$ cat src/rtl/burst_enable_gen_if.sv
// Sequencer-to-burst-generator bundle: run request/abort, burst shape, and the enable/status outputs.
// The optional hold input exists only when BURST_HOLD_EN is defined.
interface burst_enable_gen_if #(
   parameter int LEN_W = 4,
   parameter int NB_W  = 3
);
   logic             start;
   logic             abort;
   logic [LEN_W-1:0] burst_len;
   logic [LEN_W-1:0] gap_len;
   logic [NB_W-1:0]  num_bursts;
   logic             enable;
   logic             busy;
   logic             done;
   logic [NB_W-1:0]  burst_idx;
`ifdef BURST_HOLD_EN
   logic             hold;

   modport master (output start, abort, burst_len, gap_len, num_bursts, hold,
                   input  enable, busy, done, burst_idx);
   modport slave  (input  start, abort, burst_len, gap_len, num_bursts, hold,
                   output enable, busy, done, burst_idx);
`else
   modport master (output start, abort, burst_len, gap_len, num_bursts,
                   input  enable, busy, done, burst_idx);
   modport slave  (input  start, abort, burst_len, gap_len, num_bursts,
                   output enable, busy, done, burst_idx);
`endif
endinterface

$ cat src/rtl/burst_enable_gen.sv
// Emits N bursts of L enable cycles separated by G idle cycles, with a start/done handshake and abort.
// All outputs registered; defining BURST_HOLD_EN adds a hold input that pauses burst/gap counting.
module burst_enable_gen #(
   parameter int LEN_W = 4,
   parameter int NB_W  = 3
) (
   input  logic                clk,
   input  logic                rst,
   burst_enable_gen_if.slave   bus
);
   localparam logic [1:0] S_IDLE  = 2'd0;
   localparam logic [1:0] S_BURST = 2'd1;
   localparam logic [1:0] S_GAP   = 2'd2;
   localparam logic [1:0] S_DONE  = 2'd3;

   logic [1:0]       state;
   logic [LEN_W-1:0] len_q, gap_q, bcnt, gcnt;
   logic [NB_W-1:0]  nb_q, idx;
   logic             en_q, busy_q, done_q;
   logic             hold;
   logic             last_burst, burst_end, gap_end;

`ifdef BURST_HOLD_EN
   assign hold = bus.hold;
`else
   assign hold = 1'b0;
`endif

   // bcnt counts enable cycles issued in the current burst, including the one now on the output
   assign burst_end  = (bcnt == len_q);
   assign gap_end    = (gcnt == gap_q);
   assign last_burst = (idx == nb_q - NB_W'(1));

   always_ff @(posedge clk) begin
      if (rst) begin
         state  <= S_IDLE;
         len_q  <= '0;
         gap_q  <= '0;
         nb_q   <= '0;
         bcnt   <= '0;
         gcnt   <= '0;
         idx    <= '0;
         en_q   <= 1'b0;
         busy_q <= 1'b0;
         done_q <= 1'b0;
      end else begin
         case (state)
            S_IDLE: begin
               if (bus.start && !bus.abort) begin
                  len_q  <= bus.burst_len;
                  gap_q  <= bus.gap_len;
                  nb_q   <= bus.num_bursts;
                  idx    <= '0;
                  busy_q <= 1'b1;
                  if (bus.burst_len != '0 && bus.num_bursts != '0) begin
                     state <= S_BURST;
                     en_q  <= 1'b1;
                     bcnt  <= LEN_W'(1);
                  end else begin
                     state <= S_DONE;
                  end
               end
            end
            S_BURST: begin
               if (bus.abort) begin
                  state  <= S_IDLE;
                  en_q   <= 1'b0;
                  busy_q <= 1'b0;
                  idx    <= '0;
               end else if (burst_end) begin
                  if (last_burst) begin
                     state  <= S_DONE;
                     en_q   <= 1'b0;
                     busy_q <= 1'b0;
                     done_q <= 1'b1;
                     idx    <= '0;
                  end else begin
                     idx <= idx + NB_W'(1);
                     if (gap_q == '0) begin
                        en_q <= !hold;
                        bcnt <= hold ? '0 : LEN_W'(1);
                     end else begin
                        state <= S_GAP;
                        en_q  <= 1'b0;
                        gcnt  <= LEN_W'(1);
                     end
                  end
               end else if (hold) begin
                  en_q <= 1'b0;
               end else begin
                  en_q <= 1'b1;
                  bcnt <= bcnt + LEN_W'(1);
               end
            end
            S_GAP: begin
               if (bus.abort) begin
                  state  <= S_IDLE;
                  en_q   <= 1'b0;
                  busy_q <= 1'b0;
                  idx    <= '0;
               end else if (!hold) begin
                  if (gap_end) begin
                     state <= S_BURST;
                     en_q  <= 1'b1;
                     bcnt  <= LEN_W'(1);
                  end else begin
                     gcnt <= gcnt + LEN_W'(1);
                  end
               end
            end
            S_DONE: begin
               // An empty run arrives here with busy still high and done not yet shown
               if (!done_q) begin
                  done_q <= 1'b1;
                  busy_q <= 1'b0;
               end else begin
                  done_q <= 1'b0;
                  state  <= S_IDLE;
               end
            end
            default: state <= S_IDLE;
         endcase
      end
   end

   assign bus.enable    = en_q;
   assign bus.busy      = busy_q;
   assign bus.done      = done_q;
   assign bus.burst_idx = idx;
endmodule
$ cat src/flat_wrapper.sv
// flat-port wrapper written by rule: the top's interface ports become plain ports
module burst_enable_gen_flat 
#(
   parameter int LEN_W = 4,
   parameter int NB_W  = 3
)
  (clk, rst, bus_start, bus_abort, bus_burst_len, bus_gap_len, bus_num_bursts, bus_enable, bus_busy, bus_done, bus_burst_idx);
  burst_enable_gen_if #(.LEN_W(LEN_W), .NB_W(NB_W)) bus_i ();
  input  logic clk;
  input  logic rst;
  input wire logic [$bits(bus_i.start)-1:0] bus_start;
  input wire logic [$bits(bus_i.abort)-1:0] bus_abort;
  input wire logic [$bits(bus_i.burst_len)-1:0] bus_burst_len;
  input wire logic [$bits(bus_i.gap_len)-1:0] bus_gap_len;
  input wire logic [$bits(bus_i.num_bursts)-1:0] bus_num_bursts;
  output wire logic [$bits(bus_i.enable)-1:0] bus_enable;
  output wire logic [$bits(bus_i.busy)-1:0] bus_busy;
  output wire logic [$bits(bus_i.done)-1:0] bus_done;
  output wire logic [$bits(bus_i.burst_idx)-1:0] bus_burst_idx;
  assign bus_i.start = bus_start;
  assign bus_i.abort = bus_abort;
  assign bus_i.burst_len = bus_burst_len;
  assign bus_i.gap_len = bus_gap_len;
  assign bus_i.num_bursts = bus_num_bursts;
  assign bus_enable = bus_i.enable;
  assign bus_busy = bus_i.busy;
  assign bus_done = bus_i.done;
  assign bus_burst_idx = bus_i.burst_idx;
  burst_enable_gen #(.LEN_W(LEN_W), .NB_W(NB_W)) u_core (.clk(clk), .rst(rst), .bus(bus_i));
endmodule
$ cat config.mk
export PLATFORM = ihp-sg13g2
export DESIGN_NAME = burst_enable_gen_flat
export DESIGN_NICKNAME = d
export VERILOG_FILES = /design/src/rtl/burst_enable_gen_if.sv /design/src/rtl/burst_enable_gen.sv /design/src/flat_wrapper.sv
export SDC_FILE = /design/constraint.sdc
export NUM_CORES = 1
export LEC_CHECK = 0
export ABC_AREA = 1
export BUFFER_PORTS_ARGS = -buffer_cell sg13g2_buf_2
export CORE_MARGIN = 17
export CORE_UTILIZATION = 40
export DETAILED_ROUTE_END_ITERATION = 12
export PLACE_DENSITY_LB_ADDON = 0.3
export SYNTH_ARGS = -nofsm -noshare
export SYNTH_HDL_FRONTEND = slang
export SYNTH_SLANG_ARGS = --single-unit
$ cat constraint.sdc
create_clock -name clk -period 1.48 [get_ports clk]
set_clock_uncertainty 0.2 [all_clocks]
set_input_delay 0.148 -clock clk [delete_from_list [all_inputs] [get_ports clk]]
set_output_delay 0.148 -clock clk [all_outputs]
set_load 0.02 [all_outputs]
## After elaboration in Yosys (flattened, before gate mapping)

Cells that the tools add are included.

- Add/sub/neg operators: 4
- Mux-type cells: 53
- Equal/unequal tests: 25
- Reduce and logical (&&, ||, !) cells: 18

Operators by type and width:

| kind | count |
|---|---|
| $mux 4 | 14 |
| $mux 1 | 18 |
| $mux 2 | 9 |
| $mux 3 | 5 |
| $ne 2x2->1 const B | 7 |
| $ne 2x1->1 const B | 6 |
| $pmux 4 s3 | 1 |
| $reduce_and 4->1 | 3 |
| $reduce_and 5->1 | 2 |
| $ne 3x2->1 const B | 3 |
| $pmux 3 s3 | 1 |
| $add 4x1->4 const B | 2 |
| $eq 4x4->1 | 2 |
| $pmux 2 s4 | 1 |
| $pmux 4 s2 | 1 |
| $reduce_and 8->1 | 1 |
| $reduce_and 7->1 | 1 |
| $ne 3x3->1 const B | 2 |
| $reduce_bool 3->1 | 2 |
| $eq 2x2->1 const B | 2 |
| $logic_not 4->1 | 1 |
| $ne 4x3->1 const B | 1 |
| $pmux 1 s4 | 1 |
| $reduce_bool 2->1 | 2 |
| 11 further kinds | 12 |

- Input bits: 15
- Word-level logic and storage cells: 110
- Bits in registers: 27
- Output and inout bits: 6

## Depth between registers and ports, before layout

Gate-level depths: netlist (run 1).

- Depth after elaboration: 6
- Gate-level depth with buffers: 11
- Mapped depth without buffers: 11

## Worst setup path after synthesis (run 1)

Ideal clock, no wire load.

- Path kind: register to register
- Start: register u_core.idx[1] (netlist: u_core.bus.burst_idx[1])
- End: register u_core.bcnt[1]
- Buffers on the path: 0
- Setup time: 130 ps
- Path slack: 245 ps
- Clock period less this slack: 1,235 ps
- Stages on the path, launching flop included: 10
- Data arrival time: 905 ps
- Required time: 1,150 ps
- Path through: dfrbpq_1 > xor2_1 > nand2_1 > nand2_1 > nand2_2 > nand2_1 > nand2_1 > nand2_2 > nor2b_1 > nor3_1

- Longest elaborated chain between the ends: 3

RTL lines:

| element | line | RTL |
|---|---|---|
| start: declaration | burst_enable_gen.sv:18 | `logic [NB_W-1:0] nb_q, idx;` |
| start signal: assignment | burst_enable_gen.sv:78 | `idx <= idx + NB_W'(1);` |
| $eq 3x3->1 | burst_enable_gen.sv:32 | `assign last_burst = (idx == nb_q - NB_W'(1));` |
| $ne 3x3->1 (no line) | -- |  |
| $reduce_and 8->1 (no line) | -- |  |
| end signal: assignment | burst_enable_gen.sv:81 | `bcnt <= hold ? '0 : LEN_W'(1);` |
| end signal: assignment | burst_enable_gen.sv:92 | `bcnt <= bcnt + LEN_W'(1);` |
| end: declaration | burst_enable_gen.sv:17 | `logic [LEN_W-1:0] len_q, gap_q, bcnt, gcnt;` |

Every way passes these cells.
A chain may end at the register's enable or synchronous reset.

## Final worst setup path (run 1)

- Start: input bus_num_bursts[2]
- End: register u_core.bcnt[2]

- Longest elaborated chain between the ends: 4

RTL lines:

| element | line | RTL |
|---|---|---|
| start: declaration | flat_wrapper.sv:15 | `input wire logic [$bits(bus_i.num_bursts)-1:0] bus_num_bursts;` |
| $reduce_bool 3->1 | burst_enable_gen.sv:55 | `if (bus.burst_len != '0 && bus.num_bursts != '0) begin` |
| $logic_and 1x1->1 | burst_enable_gen.sv:55 |  |
| $ne 2x1->1 (no line) | -- |  |
| $reduce_and 8->1 (no line) | -- |  |

Every way passes these cells.

==> results of run 1 <==
area by class of cell:
type / instances / area (um2) / share of cell area
sequential: 27 / 1326 / 0.3429
multi-input combinational: 179 / 1651 / 0.4268
timing repair buffer: 41 / 451.8 / 0.1168
tie: 27 / 196.0 / 0.05066
inverter: 28 / 165.1 / 0.04268
clock buffer: 5 / 72.58 / 0.01876
clock inverter: 1 / 5.443 / 0.001407
power groups by stage:
stage	registers [mW]	clock network [mW]	logic (mW)
after floorplan	1.30	0	0.613
after global placement	1.29	0	0.826
after detailed placement	1.29	0	0.831
after CTS	1.28	0.290	0.854
after global routing	1.29	0.316	0.985
final	1.28	0.278	0.877
cells by family after synthesis:
group,after synthesis
other,1
flip-flops,27
buffers and inverters,32
XOR/XNOR,18
AO/OA/AOI/OAI,46
AND/OR/NAND/NOR,115
synth_stat cells:
| cell | number |
|---|---|
| a21oi_1 | 31 |
| a21oi_2 | 2 |
| buf_1 | 3 |
| buf_2 | 1 |
| dfrbpq_1 | 27 |
| inv_1 | 25 |
| inv_2 | 1 |
| inv_4 | 2 |
| nand2_1 | 48 |
| nand2_2 | 4 |
| nand2b_1 | 6 |
| nand3_1 | 15 |
| nand4_1 | 3 |
| nor2_1 | 24 |
| nor2_2 | 2 |
| nor2b_1 | 8 |
| nor3_1 | 4 |
| o21ai_1 | 13 |
| or4_1 | 1 |
| tiehi | 1 |
| xnor2_1 | 11 |
| xor2_1 | 7 |
registers in the layout, summed over array words and instances (netlist names):
signal	count
u_core.bcnt	4
u_core.gcnt	4
u_core.bus.done	1
u_core.bus.busy	1
u_core.bus.burst_idx	3
u_core.gap_q	4
u_core.nb_q	3
u_core.bus.enable	1
u_core.len_q	4
u_core.state	2
metrics by stage:
stage	utilization	hold slack [ns]	cells	cell area, um2
after floorplan	-	0.07310	265	3339
after global placement	0.4852	0.08461	290	3563
after detailed placement	0.4852	0.08975	290	3563
after CTS	0.5225	0.03565	308	3837
after global routing	0.5267	0.04419	308	3868
final	0.5267	0.04785	308	3868
timing repair:
action	in CTS	in global routing
hold endpoints to repair	15	0
gates resized for setup	0	8
endpoints found under the setup margin	0	8
hold buffers	12	0
worst max-delay path by stage:
stage	endpoint	slack (ns)	cells after the start
2_1_floorplan	u_core.bcnt[1]	0.25	9
6_report	u_core.bcnt[2]	0.08	10
4_1_cts	u_core.bcnt[2]	0.1	9
5_1_grt	u_core.gcnt[1]	0.002	9
3_3_place_gp	u_core.bcnt[2]	0.10	9
3_5_place_dp	u_core.gcnt[0]	0.11	7
routing by layer:
layer   vias to the layer above  wire length (um)
Metal1                      900                 -
Metal2                      713              3078
Metal3                       25              2349
Metal4                        0               106
Metal5                        -                 0
worst register-to-register path, stage delays in order (launching register included):
cell	delay, ns
dfrbpq_1	0.24
nand2_2	0.15
nor2_2	0.12
a21oi_2	0.05
a21oi_2	0.10
nand3_1	0.22
nand2_1	0.07
nand2_1	0.05
nor2_1	0.05
==> flow_metrics.tcl, run 1 <==
set metrics [dict create \
    status "complete, no violations" \
    grt_max_degree 9 \
    hold_start "bus_abort" \
    max_freq_mhz 716.6 \
    grt_pass1_vias 1651 \
    die_w_um 122.7 \
    max_stage_delay_ns 0.36 \
    numPortBuffers 20 \
    maxSlewHeadroom 0.8995 \
    antenna_found_initial 0 \
    critPathRequiredTime_ns 1.36 \
    slowest_stage "dlygate4sd3_1" \
    yosys.area_share.xor_xnor 0.08295 \
    finalPower_mw 2.433 \
    cp-startpoint "bus_num_bursts[2]" \
    power_density_mw_per_mm2 629.1 \
    rr_endpoint "u_core.gcnt[0]" \
    whs_path_depth 3 \
    setup_viol 0 \
    overflow 0 \
    period_needed_ns 1.395 \
    final-hold-violation-count 0 \
    initial_core_util 0.4289 \
    rr_worst_depth 8 \
    use_metal3 0.08084 \
    r2r_start "u_core.state[1]" \
    synthCells 239 \
    synth_comb_area_leader "simple AND/OR/NAND/NOR gates" \
    clock_path_buffers 2 \
    path_class "primary input to register" \
    avgRoutedWirePerCell_um 17.97 \
    grt_use_metal2 0.1397 \
    yosysTopAreaCell "dfrbpq_1" \
    rsz0062_at_grt "no" \
    ys_top_cells_by_area "dfrbpq_1 (42%), nand2_1 (11%), a21oi_1 (8.9%)" \
    area_delta_synth_final_pct 22.81 \
    p_comb_frac 0.360 \
    io_pins 21 \
    postCtsSetupBuffers 0 \
    rows 22 \
    drv_fanout 0 \
    gr-usage-metal4 0 \
    top_usage_layer "Metal2" \
    drv_slew 0 \
    max_cap_violations 0 \
    p_int_mw 1.660 \
    ys_seq_elements 27 \
    hp-class "primary input to register" \
    nNetsFinal 324 \
    cp_top_family "simple AND/OR/NAND/NOR gates" \
    worstMarginPinSlew_ns 0.2520 \
    die-height_um 122.7 \
    final_common_cell "nand2_1" \
    drtPass1Iterations 4 \
    holdPathEnd "u_core.bus.done" \
    critical_path_arrival_ns 1.28 \
    fin_crit_sh 0.9428 \
    swShare 0.3175 \
    drt_first_iter_violations 72 \
    worstPathCellList "dlygate4sd3_1, buf_2, nand2b_2, nand2_2, nand2_1, nand3_1, nor2_2, nand2_2, nor2b_1, nor3_1" \
    switching_power_mw 0.7727 \
    postRouteAntennaNets 0 \
    drc 0 \
    syn_area_per_cell_um2 13.18 \
    crit_top_cell "nand2_2" \
    dr_total_vias 1638 \
    synthMuxAreaShare 0 \
    seq_power_share 0.526 \
    fillerInstances 451 \
    yosysWarningCount 1 \
    r2r_slack_ns 0.10 \
    end_kind "register" \
    root_buffer "buf_4" \
    dp_slack_ns 0.1133 \
    cts_made_buffers 5 \
    p_clk_frac 0.114 \
    cts_tree "built" \
    core_mm2 0.007345 \
    die_area_mm2 0.01507 \
    yosysSeqAreaShare 0.4199 \
    yosys.area_share.simple 0.2967 \
    cp_max_fo 5 \
    grt_pass1_wl_um 9417 \
    wl_um 5534 \
    n_tap_cell 0 \
    insertedDiodeCount 0 \
    synth_area_mm2 0.003150 \
    max-vdd-ir-drop_v 0.005235 \
    clock-sinks 27 \
    viasPerCell 5.318 \
    synth-compound-area-share 0.1359 \
    p_leak_nw 228.4 \
    synth_cell_type_count 22 \
    path_buf_inv 2 \
    worst_slack_ns 0.08461 \
    fin_setup_tns_ns 0 \
    cts.clk_slew.worst_paths_ns 0.05 \
    mostFrequentLayoutCells "nand2_1 (46), a21oi_1 (31), tiehi (27), inv_1 (26), dfrbpq_1 (25)" \
    grt_usage 0.05325 \
    clock_latency_ns 0.20 \
    cts-htree-levels 2 \
    place.gp.congestion 0.4919 \
    yosys.area.top_type_share 0.4199 \
    dp_hpwl_um 4301 \
    cp-start-kind "primary input" \
    post_route_cells_drive_above_1_share 0.1494 \
]
Power figures use the tool's default switching activity.
==> inputs of run 2 (changes only) <==
--- a/config.mk
+++ b/config.mk
@@ -5,8 +5,8 @@
 export SDC_FILE = /design/constraint.sdc
 export NUM_CORES = 1
 export LEC_CHECK = 0
-export ABC_AREA = 1
 export BUFFER_PORTS_ARGS = -buffer_cell sg13g2_buf_2
+export CAP_MARGIN = 20
 export CORE_MARGIN = 17
 export CORE_UTILIZATION = 40
 export DETAILED_ROUTE_END_ITERATION = 12
==> run 2 against run 1 <==
Die area fell by 4.3%. Clock-buffer cell count did not move. Setup slack got worse by 0.023 ns. Cell count fell by 5.2%. Core utilization rose by 1.4 points. Highest routed layer unchanged. Sequential power fell by 9%. Synthesized cell count fell by 14%. Sequential cell count did not move. Largest power group unchanged.
==> flow_metrics.tcl, run 2 <==
set metrics [dict create \
    overflow 0 \
    mostFrequentLayoutCells "nand2_1 (32), buf_1 (27), tiehi (27), dfrbpq_1 (25), buf_2 (24)" \
    path_class "register to register" \
    area_delta_synth_final_pct 29.56 \
    synth_cell_type_count 27 \
    clock_latency_ns 0.20 \
    drtPass1Iterations 4 \
    cts-htree-levels 2 \
    final_common_cell "nand2_1" \
    synth_area_mm2 0.002965 \
    maxSlewHeadroom 0.9127 \
    syn_area_per_cell_um2 14.46 \
    yosys.area.top_type_share 0.4462 \
    cp_max_fo 6 \
    synthMuxAreaShare 0.006120 \
    drv_fanout 0 \
    ys_top_cells_by_area "dfrbpq_1 (45%), nand2_1 (8.1%), a21oi_1 (7.7%)" \
    hp-class "register to register" \
    cp-startpoint "u_core.bus.burst_idx[2]" \
    post_route_cells_drive_above_1_share 0.1610 \
    grt_pass1_wl_um 9316 \
    synth_comb_area_leader "simple AND/OR/NAND/NOR gates" \
    max_freq_mhz 704.9 \
    wl_um 5713 \
    numPortBuffers 20 \
    worstMarginPinSlew_ns 0.2188 \
    critical_path_arrival_ns 1.30 \
    cts.clk_slew.worst_paths_ns 0.05 \
    die_area_mm2 0.01442 \
    root_buffer "buf_4" \
    fin_util 0.5406 \
    synth.most_common_cell "nand2_1" \
    route.metal4.wl_um 168 \
    postRouteAntennaNets 0 \
    r2r_start "u_core.bus.burst_idx[2]" \
    p_clk_frac 0.136 \
    clock-sinks 27 \
    switching_power_mw 0.5618 \
    clock_path_buffers 2 \
    drc 0 \
    wl_metal3_um 2393 \
    dr.max_layer_used "Metal4" \
    end_kind "register" \
    die_w_um 120.1 \
    wl_metal2_um 3151 \
    rsz0062_at_grt "yes" \
    initial_core_util 0.4173 \
    synthCells 205 \
    yosysSeqAreaShare 0.4462 \
    setup_viol 0 \
    synth_ff_type "dfrbpq_1" \
    cts_tree "built" \
    yosys-top-cells-count "nand2_1 (33), dfrbpq_1 (27), a21oi_1 (25), nor2_1 (14), nor3_1 (14)" \
    yosys.area_share.xor_xnor 0.04406 \
    final-hold-violation-count 0 \
    period_needed_ns 1.419 \
    fin_crit_sh 0.9585 \
    insertedDiodeCount 0 \
    swShare 0.2684 \
    synth-compound-area-share 0.1756 \
    cts_made_buffers 5 \
    status "complete, no violations" \
    yosysTopAreaCell "dfrbpq_1" \
    p_leak_nw 213.6 \
    hold_start "u_core.bus.busy" \
    antenna_found_initial 0 \
    cp-start-kind "register" \
    n_tap_cell 0 \
    p_comb_frac 0.310 \
    max_cap_violations 0 \
    max-vdd-ir-drop_v 0.003751 \
    core_mm2 0.007105 \
    place.gp.congestion 0.4906 \
    dr_total_vias 1610 \
    grt_max_degree 9 \
    fillerInstances 440 \
    grt_usage 0.05750 \
    yosysWarningCount 1 \
    io_pins 21 \
    die-height_um 120.1 \
    ys_seq_elements 27 \
    dp_hpwl_um 4281 \
    rows 22 \
    drv_slew 0 \
    seq_power_share 0.554 \
    p_int_mw 1.531 \
    grt_pass1_vias 1631 \
    nNetsFinal 308 \
    critPathRequiredTime_ns 1.36 \
    yosys.area_share.simple 0.2754 \
    power_density_mw_per_mm2 545.0 \
    avgRoutedWirePerCell_um 19.57 \
    viasPerCell 5.514 \
    hold-worst-slack_ns 0.1103 \
    drt_first_iter_violations 51 \
]
run 2: changes by cell type after synthesis, moves of 8 or more:
cell / previous run / this run
nand3_1: 15 / 2
nand2_1: 48 / 33
nor2_1: 24 / 14
a221oi_1: 0 / 8
nor3_1: 4 / 14
inv_1: 25 / 12
run 2: critical path, stage by stage (launching register included):
cell and delay, ns:
dfrbpq_2 0.20, xor2_1 0.16, nor2_1 0.06, a221oi_1 0.16, buf_2 0.15, a22oi_1 0.11, nor2b_2 0.11, a21o_1 0.14
run 2: final cells by class:
type / count / area, um2 / share of cell area
multi-input cells: 156 / 1549 / 0.4034
repair buffers: 64 / 624.2 / 0.1625
tie cells: 27 / 196.0 / 0.05102
flip-flops and latches: 27 / 1326 / 0.3453
clock buffers: 5 / 72.58 / 0.01889
clock inverters: 1 / 5.443 / 0.001417
inverters: 12 / 67.13 / 0.01748
run 2: worst paths after layout:
| check | to | slack [ns] | cells past startpoint |
|---|---|---|---|
| min | u_core.bus.busy | 0.11 | 2 |
| max reg2reg | u_core.bcnt[0] | 0.06 | 7 |
| max | u_core.bcnt[0] | 0.06 | 7 |
| min reg2reg | u_core.bus.busy | 0.11 | 2 |
run 2: cell families (layout without fill, tap and decap cells):
family                 Yosys count  count (layout)
buffers and inverters           21              82
AND/OR/NAND/NOR                 95              95
flip-flops                      27              27
other                            1              27
multiplexers                     1               1
XOR/XNOR                         9               9
AO/OA/AOI/OAI                   51              51
run 2: timing repair:
| action | 4_1_cts | 5_1_grt |
|---|---|---|
| hold buffers | 12 | 0 |
| setup buffers | 2 | 6 |
| endpoints found under the hold margin | 13 | 0 |
| resized for setup | 1 | 15 |
| endpoints found under the setup margin | 4 | 14 |
| pin swaps | 1 | 9 |
run 2: per-stage QoR:
| stage | setup TNS [ns] | instances | worst slack [ns] | power (mW) | instance area, um2 |
|---|---|---|---|---|---|
| 3_5_place_dp | -0.1268 | 266 | -0.05393 | 1.711 | 3429 |
| 3_3_place_gp | -0.07283 | 266 | -0.03930 | 1.707 | 3429 |
| 6_report | 0 | 292 | 0.06146 | 2.093 | 3841 |
| 2_1_floorplan | 0 | 231 | 0.003184 | 1.561 | 3153 |
| 5_1_grt | -0.04231 | 292 | -0.02737 | 2.204 | 3841 |
| 4_1_cts | 0 | 286 | 0.03217 | 2.026 | 3721 |
run 2: power groups by stage:
stage	Combinational, mW	Sequential [mW]	Clock (mW)
floorplan	0.391	1.17	0
global placement	0.536	1.17	0
detailed placement	0.539	1.17	0
CTS	0.569	1.16	0.300
global route	0.713	1.17	0.324
finish	0.650	1.16	0.284
run 2: metal layers:
metal   vias up  GRT usage
Metal1      874          -
Metal2      708     0.1459
Metal3       28    0.08935
Metal4        0   0.001658
Metal5        -          0
==> inputs of run 3 (changes only) <==
--- a/config.mk
+++ b/config.mk
@@ -5,11 +5,12 @@
 export SDC_FILE = /design/constraint.sdc
 export NUM_CORES = 1
 export LEC_CHECK = 0
-export BUFFER_PORTS_ARGS = -buffer_cell sg13g2_buf_2
 export CAP_MARGIN = 20
 export CORE_MARGIN = 17
 export CORE_UTILIZATION = 40
 export DETAILED_ROUTE_END_ITERATION = 12
+export DONT_BUFFER_PORTS = 1
+export MAX_ROUTING_LAYER = Metal4
 export PLACE_DENSITY_LB_ADDON = 0.3
 export SYNTH_ARGS = -nofsm -noshare
 export SYNTH_HDL_FRONTEND = slang
==> run 3 against run 2 <==
Critical path depth grew 1. Total power shrank 1.9%. Sequential share of layout area grew 2.1 points. Global-route usage grew 1.7 points. Combinational power shrank 8.9%. Register-to-register slack is essentially flat. First-iteration DRC count grew 55%. Critical endpoint is now u_core.bus.done. Largest cell class unchanged. Largest power group unchanged. Highest routed layer unchanged.
==> flow_metrics.tcl, run 3 (synthesis results as in run 2) <==
set metrics [dict create \
    rows 22 \
    clock_latency_ns 0.20 \
    drtPass1Iterations 4 \
    grt_usage 0.07484 \
    fillerInstances 440 \
    grt_max_degree 31 \
    die_area_mm2 0.01442 \
    n_tap_cell 0 \
    cts_tree "built" \
    cts_made_buffers 5 \
    drv_fanout 0 \
    final-hold-violation-count 0 \
    wl_um 5658 \
    r2r_slack_ns 0.07 \
    drt_first_iter_violations 79 \
    fin_crit_sh 0.9535 \
    core_mm2 0.007105 \
    fin_cells 272 \
    cp_max_fo 6 \
    period_needed_ns 1.411 \
    insertedDiodeCount 0 \
    r2r_start "u_core.bus.burst_idx[2]" \
    viasPerCell 5.886 \
    route.metal4.wl_um 210 \
    postRouteAntennaNets 0 \
    root_buffer "buf_4" \
    place.gp.congestion 0.6223 \
    status "complete, no violations" \
    drv_slew 0 \
    hp-class "primary input to register" \
    overflow 0 \
    rsz0062_at_grt "yes" \
    antenna_found_initial 0 \
    p_leak_nw 225.2 \
    maxSlewHeadroom 0.8592 \
    hold_start "bus_abort" \
    dp_hpwl_um 3961 \
    worstMarginPinSlew_ns 0.3531 \
    area_delta_synth_final_pct 22.89 \
    crit_top_cell "a221oi_1" \
    cts-htree-levels 2 \
    wl_metal3_um 2477 \
    max_cap_violations 0 \
    slowest_stage "dfrbpq_2" \
    max_freq_mhz 708.6 \
    seqCellArea_mm2 0.001335 \
    path_class "register to register" \
    nNetsFinal 288 \
    wl_metal2_um 2970 \
    grt_pass1_wl_um 8805 \
    grt_pass1_vias 1554 \
    dpl.cell_count 244 \
    initial_core_util 0.4173 \
    max_stage_delay_ns 0.19 \
    mostFrequentLayoutCells "nand2_1 (33), buf_1 (28), tiehi (27), a21oi_1 (24), dfrbpq_1 (20)" \
    cts.clk_slew.worst_paths_ns 0.05 \
    drc 0 \
    dr_total_vias 1601 \
    max-vdd-ir-drop_v 0.004267 \
    fin_util 0.5128 \
    rr_endpoint "u_core.bus.done" \
    worstPathCellList "xor2_1, nor4_2, a221oi_1, buf_2, buf_1, o21ai_1, nand2_1, a221oi_1" \
    finalPower_mw 2.053 \
    post_route_cells_drive_above_1_share 0.09191 \
    critPathRequiredTime_ns 1.35 \
    final_common_cell "nand2_1" \
    avgRoutedWirePerCell_um 20.80 \
    end_kind "register" \
    hold-worst-slack_ns 0.03047 \
    power_density_mw_per_mm2 563.6 \
    cp_top_family "compound AO/OA/AOI/OAI gates" \
    rr_worst_depth 8 \
    multi_input_area_mm2 0.001526 \
    critical_path_arrival_ns 1.28 \
    cp-start-kind "register" \
    io_pins 21 \
    clock-sinks 27 \
    whs_path_depth 3 \
    numPortBuffers 0 \
    setup_viol 0 \
    die_w_um 120.1 \
    clock_path_buffers 2 \
    path_buf_inv 2 \
    die-height_um 120.1 \
    holdPathEnd "u_core.bus.enable" \
]
run 3: repair_timing:
action | in CTS | in global routing
setup buffers | 0 | 5
endpoints found under the hold margin | 27 | 0
pin swaps | 0 | 4
hold buffers | 13 | 0
endpoints found under the setup margin | 4 | 13
resized for setup | 1 | 14
run 3: power breakdown:
part / switching, mW / internal [mW]
clock: 0.158 / 0.127
sequential: 0.0629 / 1.11
combinational: 0.330 / 0.262
run 3: layout make-up:
class                      instances  share of cell area
sequential                        27              0.3665
clock inverter                     1            0.001494
tie                               27             0.05378
inverter                          12             0.01793
clock buffer                       5             0.01992
timing repair buffer              44              0.1215
multi-input combinational        156              0.4188
run 3: through the flow:
stage | TNS, ns | cell area (um2) | setup WS, ns
finish | 0 | 3643 | 0.06875
global route | -0.1112 | 3643 | -0.03163
CTS | 0 | 3529 | 0.03046
detailed placement | -0.01545 | 3235 | -0.01468
global placement | -0.01071 | 3235 | -0.01071
floorplan | 0 | 3153 | 0.003184
run 3: worst max path at each step:
stage,from,end,slack [ns],cells past startpoint
final,u_core.bus.burst_idx[2],u_core.bus.done,0.07,8
after global routing,u_core.bus.burst_idx[2],u_core.bus.done,-0.03,8
after CTS,u_core.gap_q[1],u_core.bcnt[2],0.03,6
after detailed placement,u_core.gap_q[1],u_core.bcnt[0],-0.01,6
after global placement,u_core.gcnt[1],u_core.bcnt[0],-0.01,6
after floorplan,u_core.bus.burst_idx[2],u_core.bcnt[0],0.003,6
run 3: layer usage:
| metal | vias up | part of all wire | track usage |
|---|---|---|---|
| Metal5 | - | 0 | - |
| Metal4 | 0 | 0.037 | 0.0009947 |
| Metal3 | 49 | 0.44 | 0.08910 |
| Metal2 | 718 | 0.52 | 0.1300 |
| Metal1 | 834 | - | - |
run 3: worst register-to-register path, delay by kind of cell, from the launching register on:
family | cells | stage delay [ns]
buffers and inverters | 2 | 0.22
AOI/OAI and AO/OA | 3 | 0.31
xor gates and xnor gates | 1 | 0.13
DFF | 1 | 0.19
and+or+nand+nor | 2 | 0.23
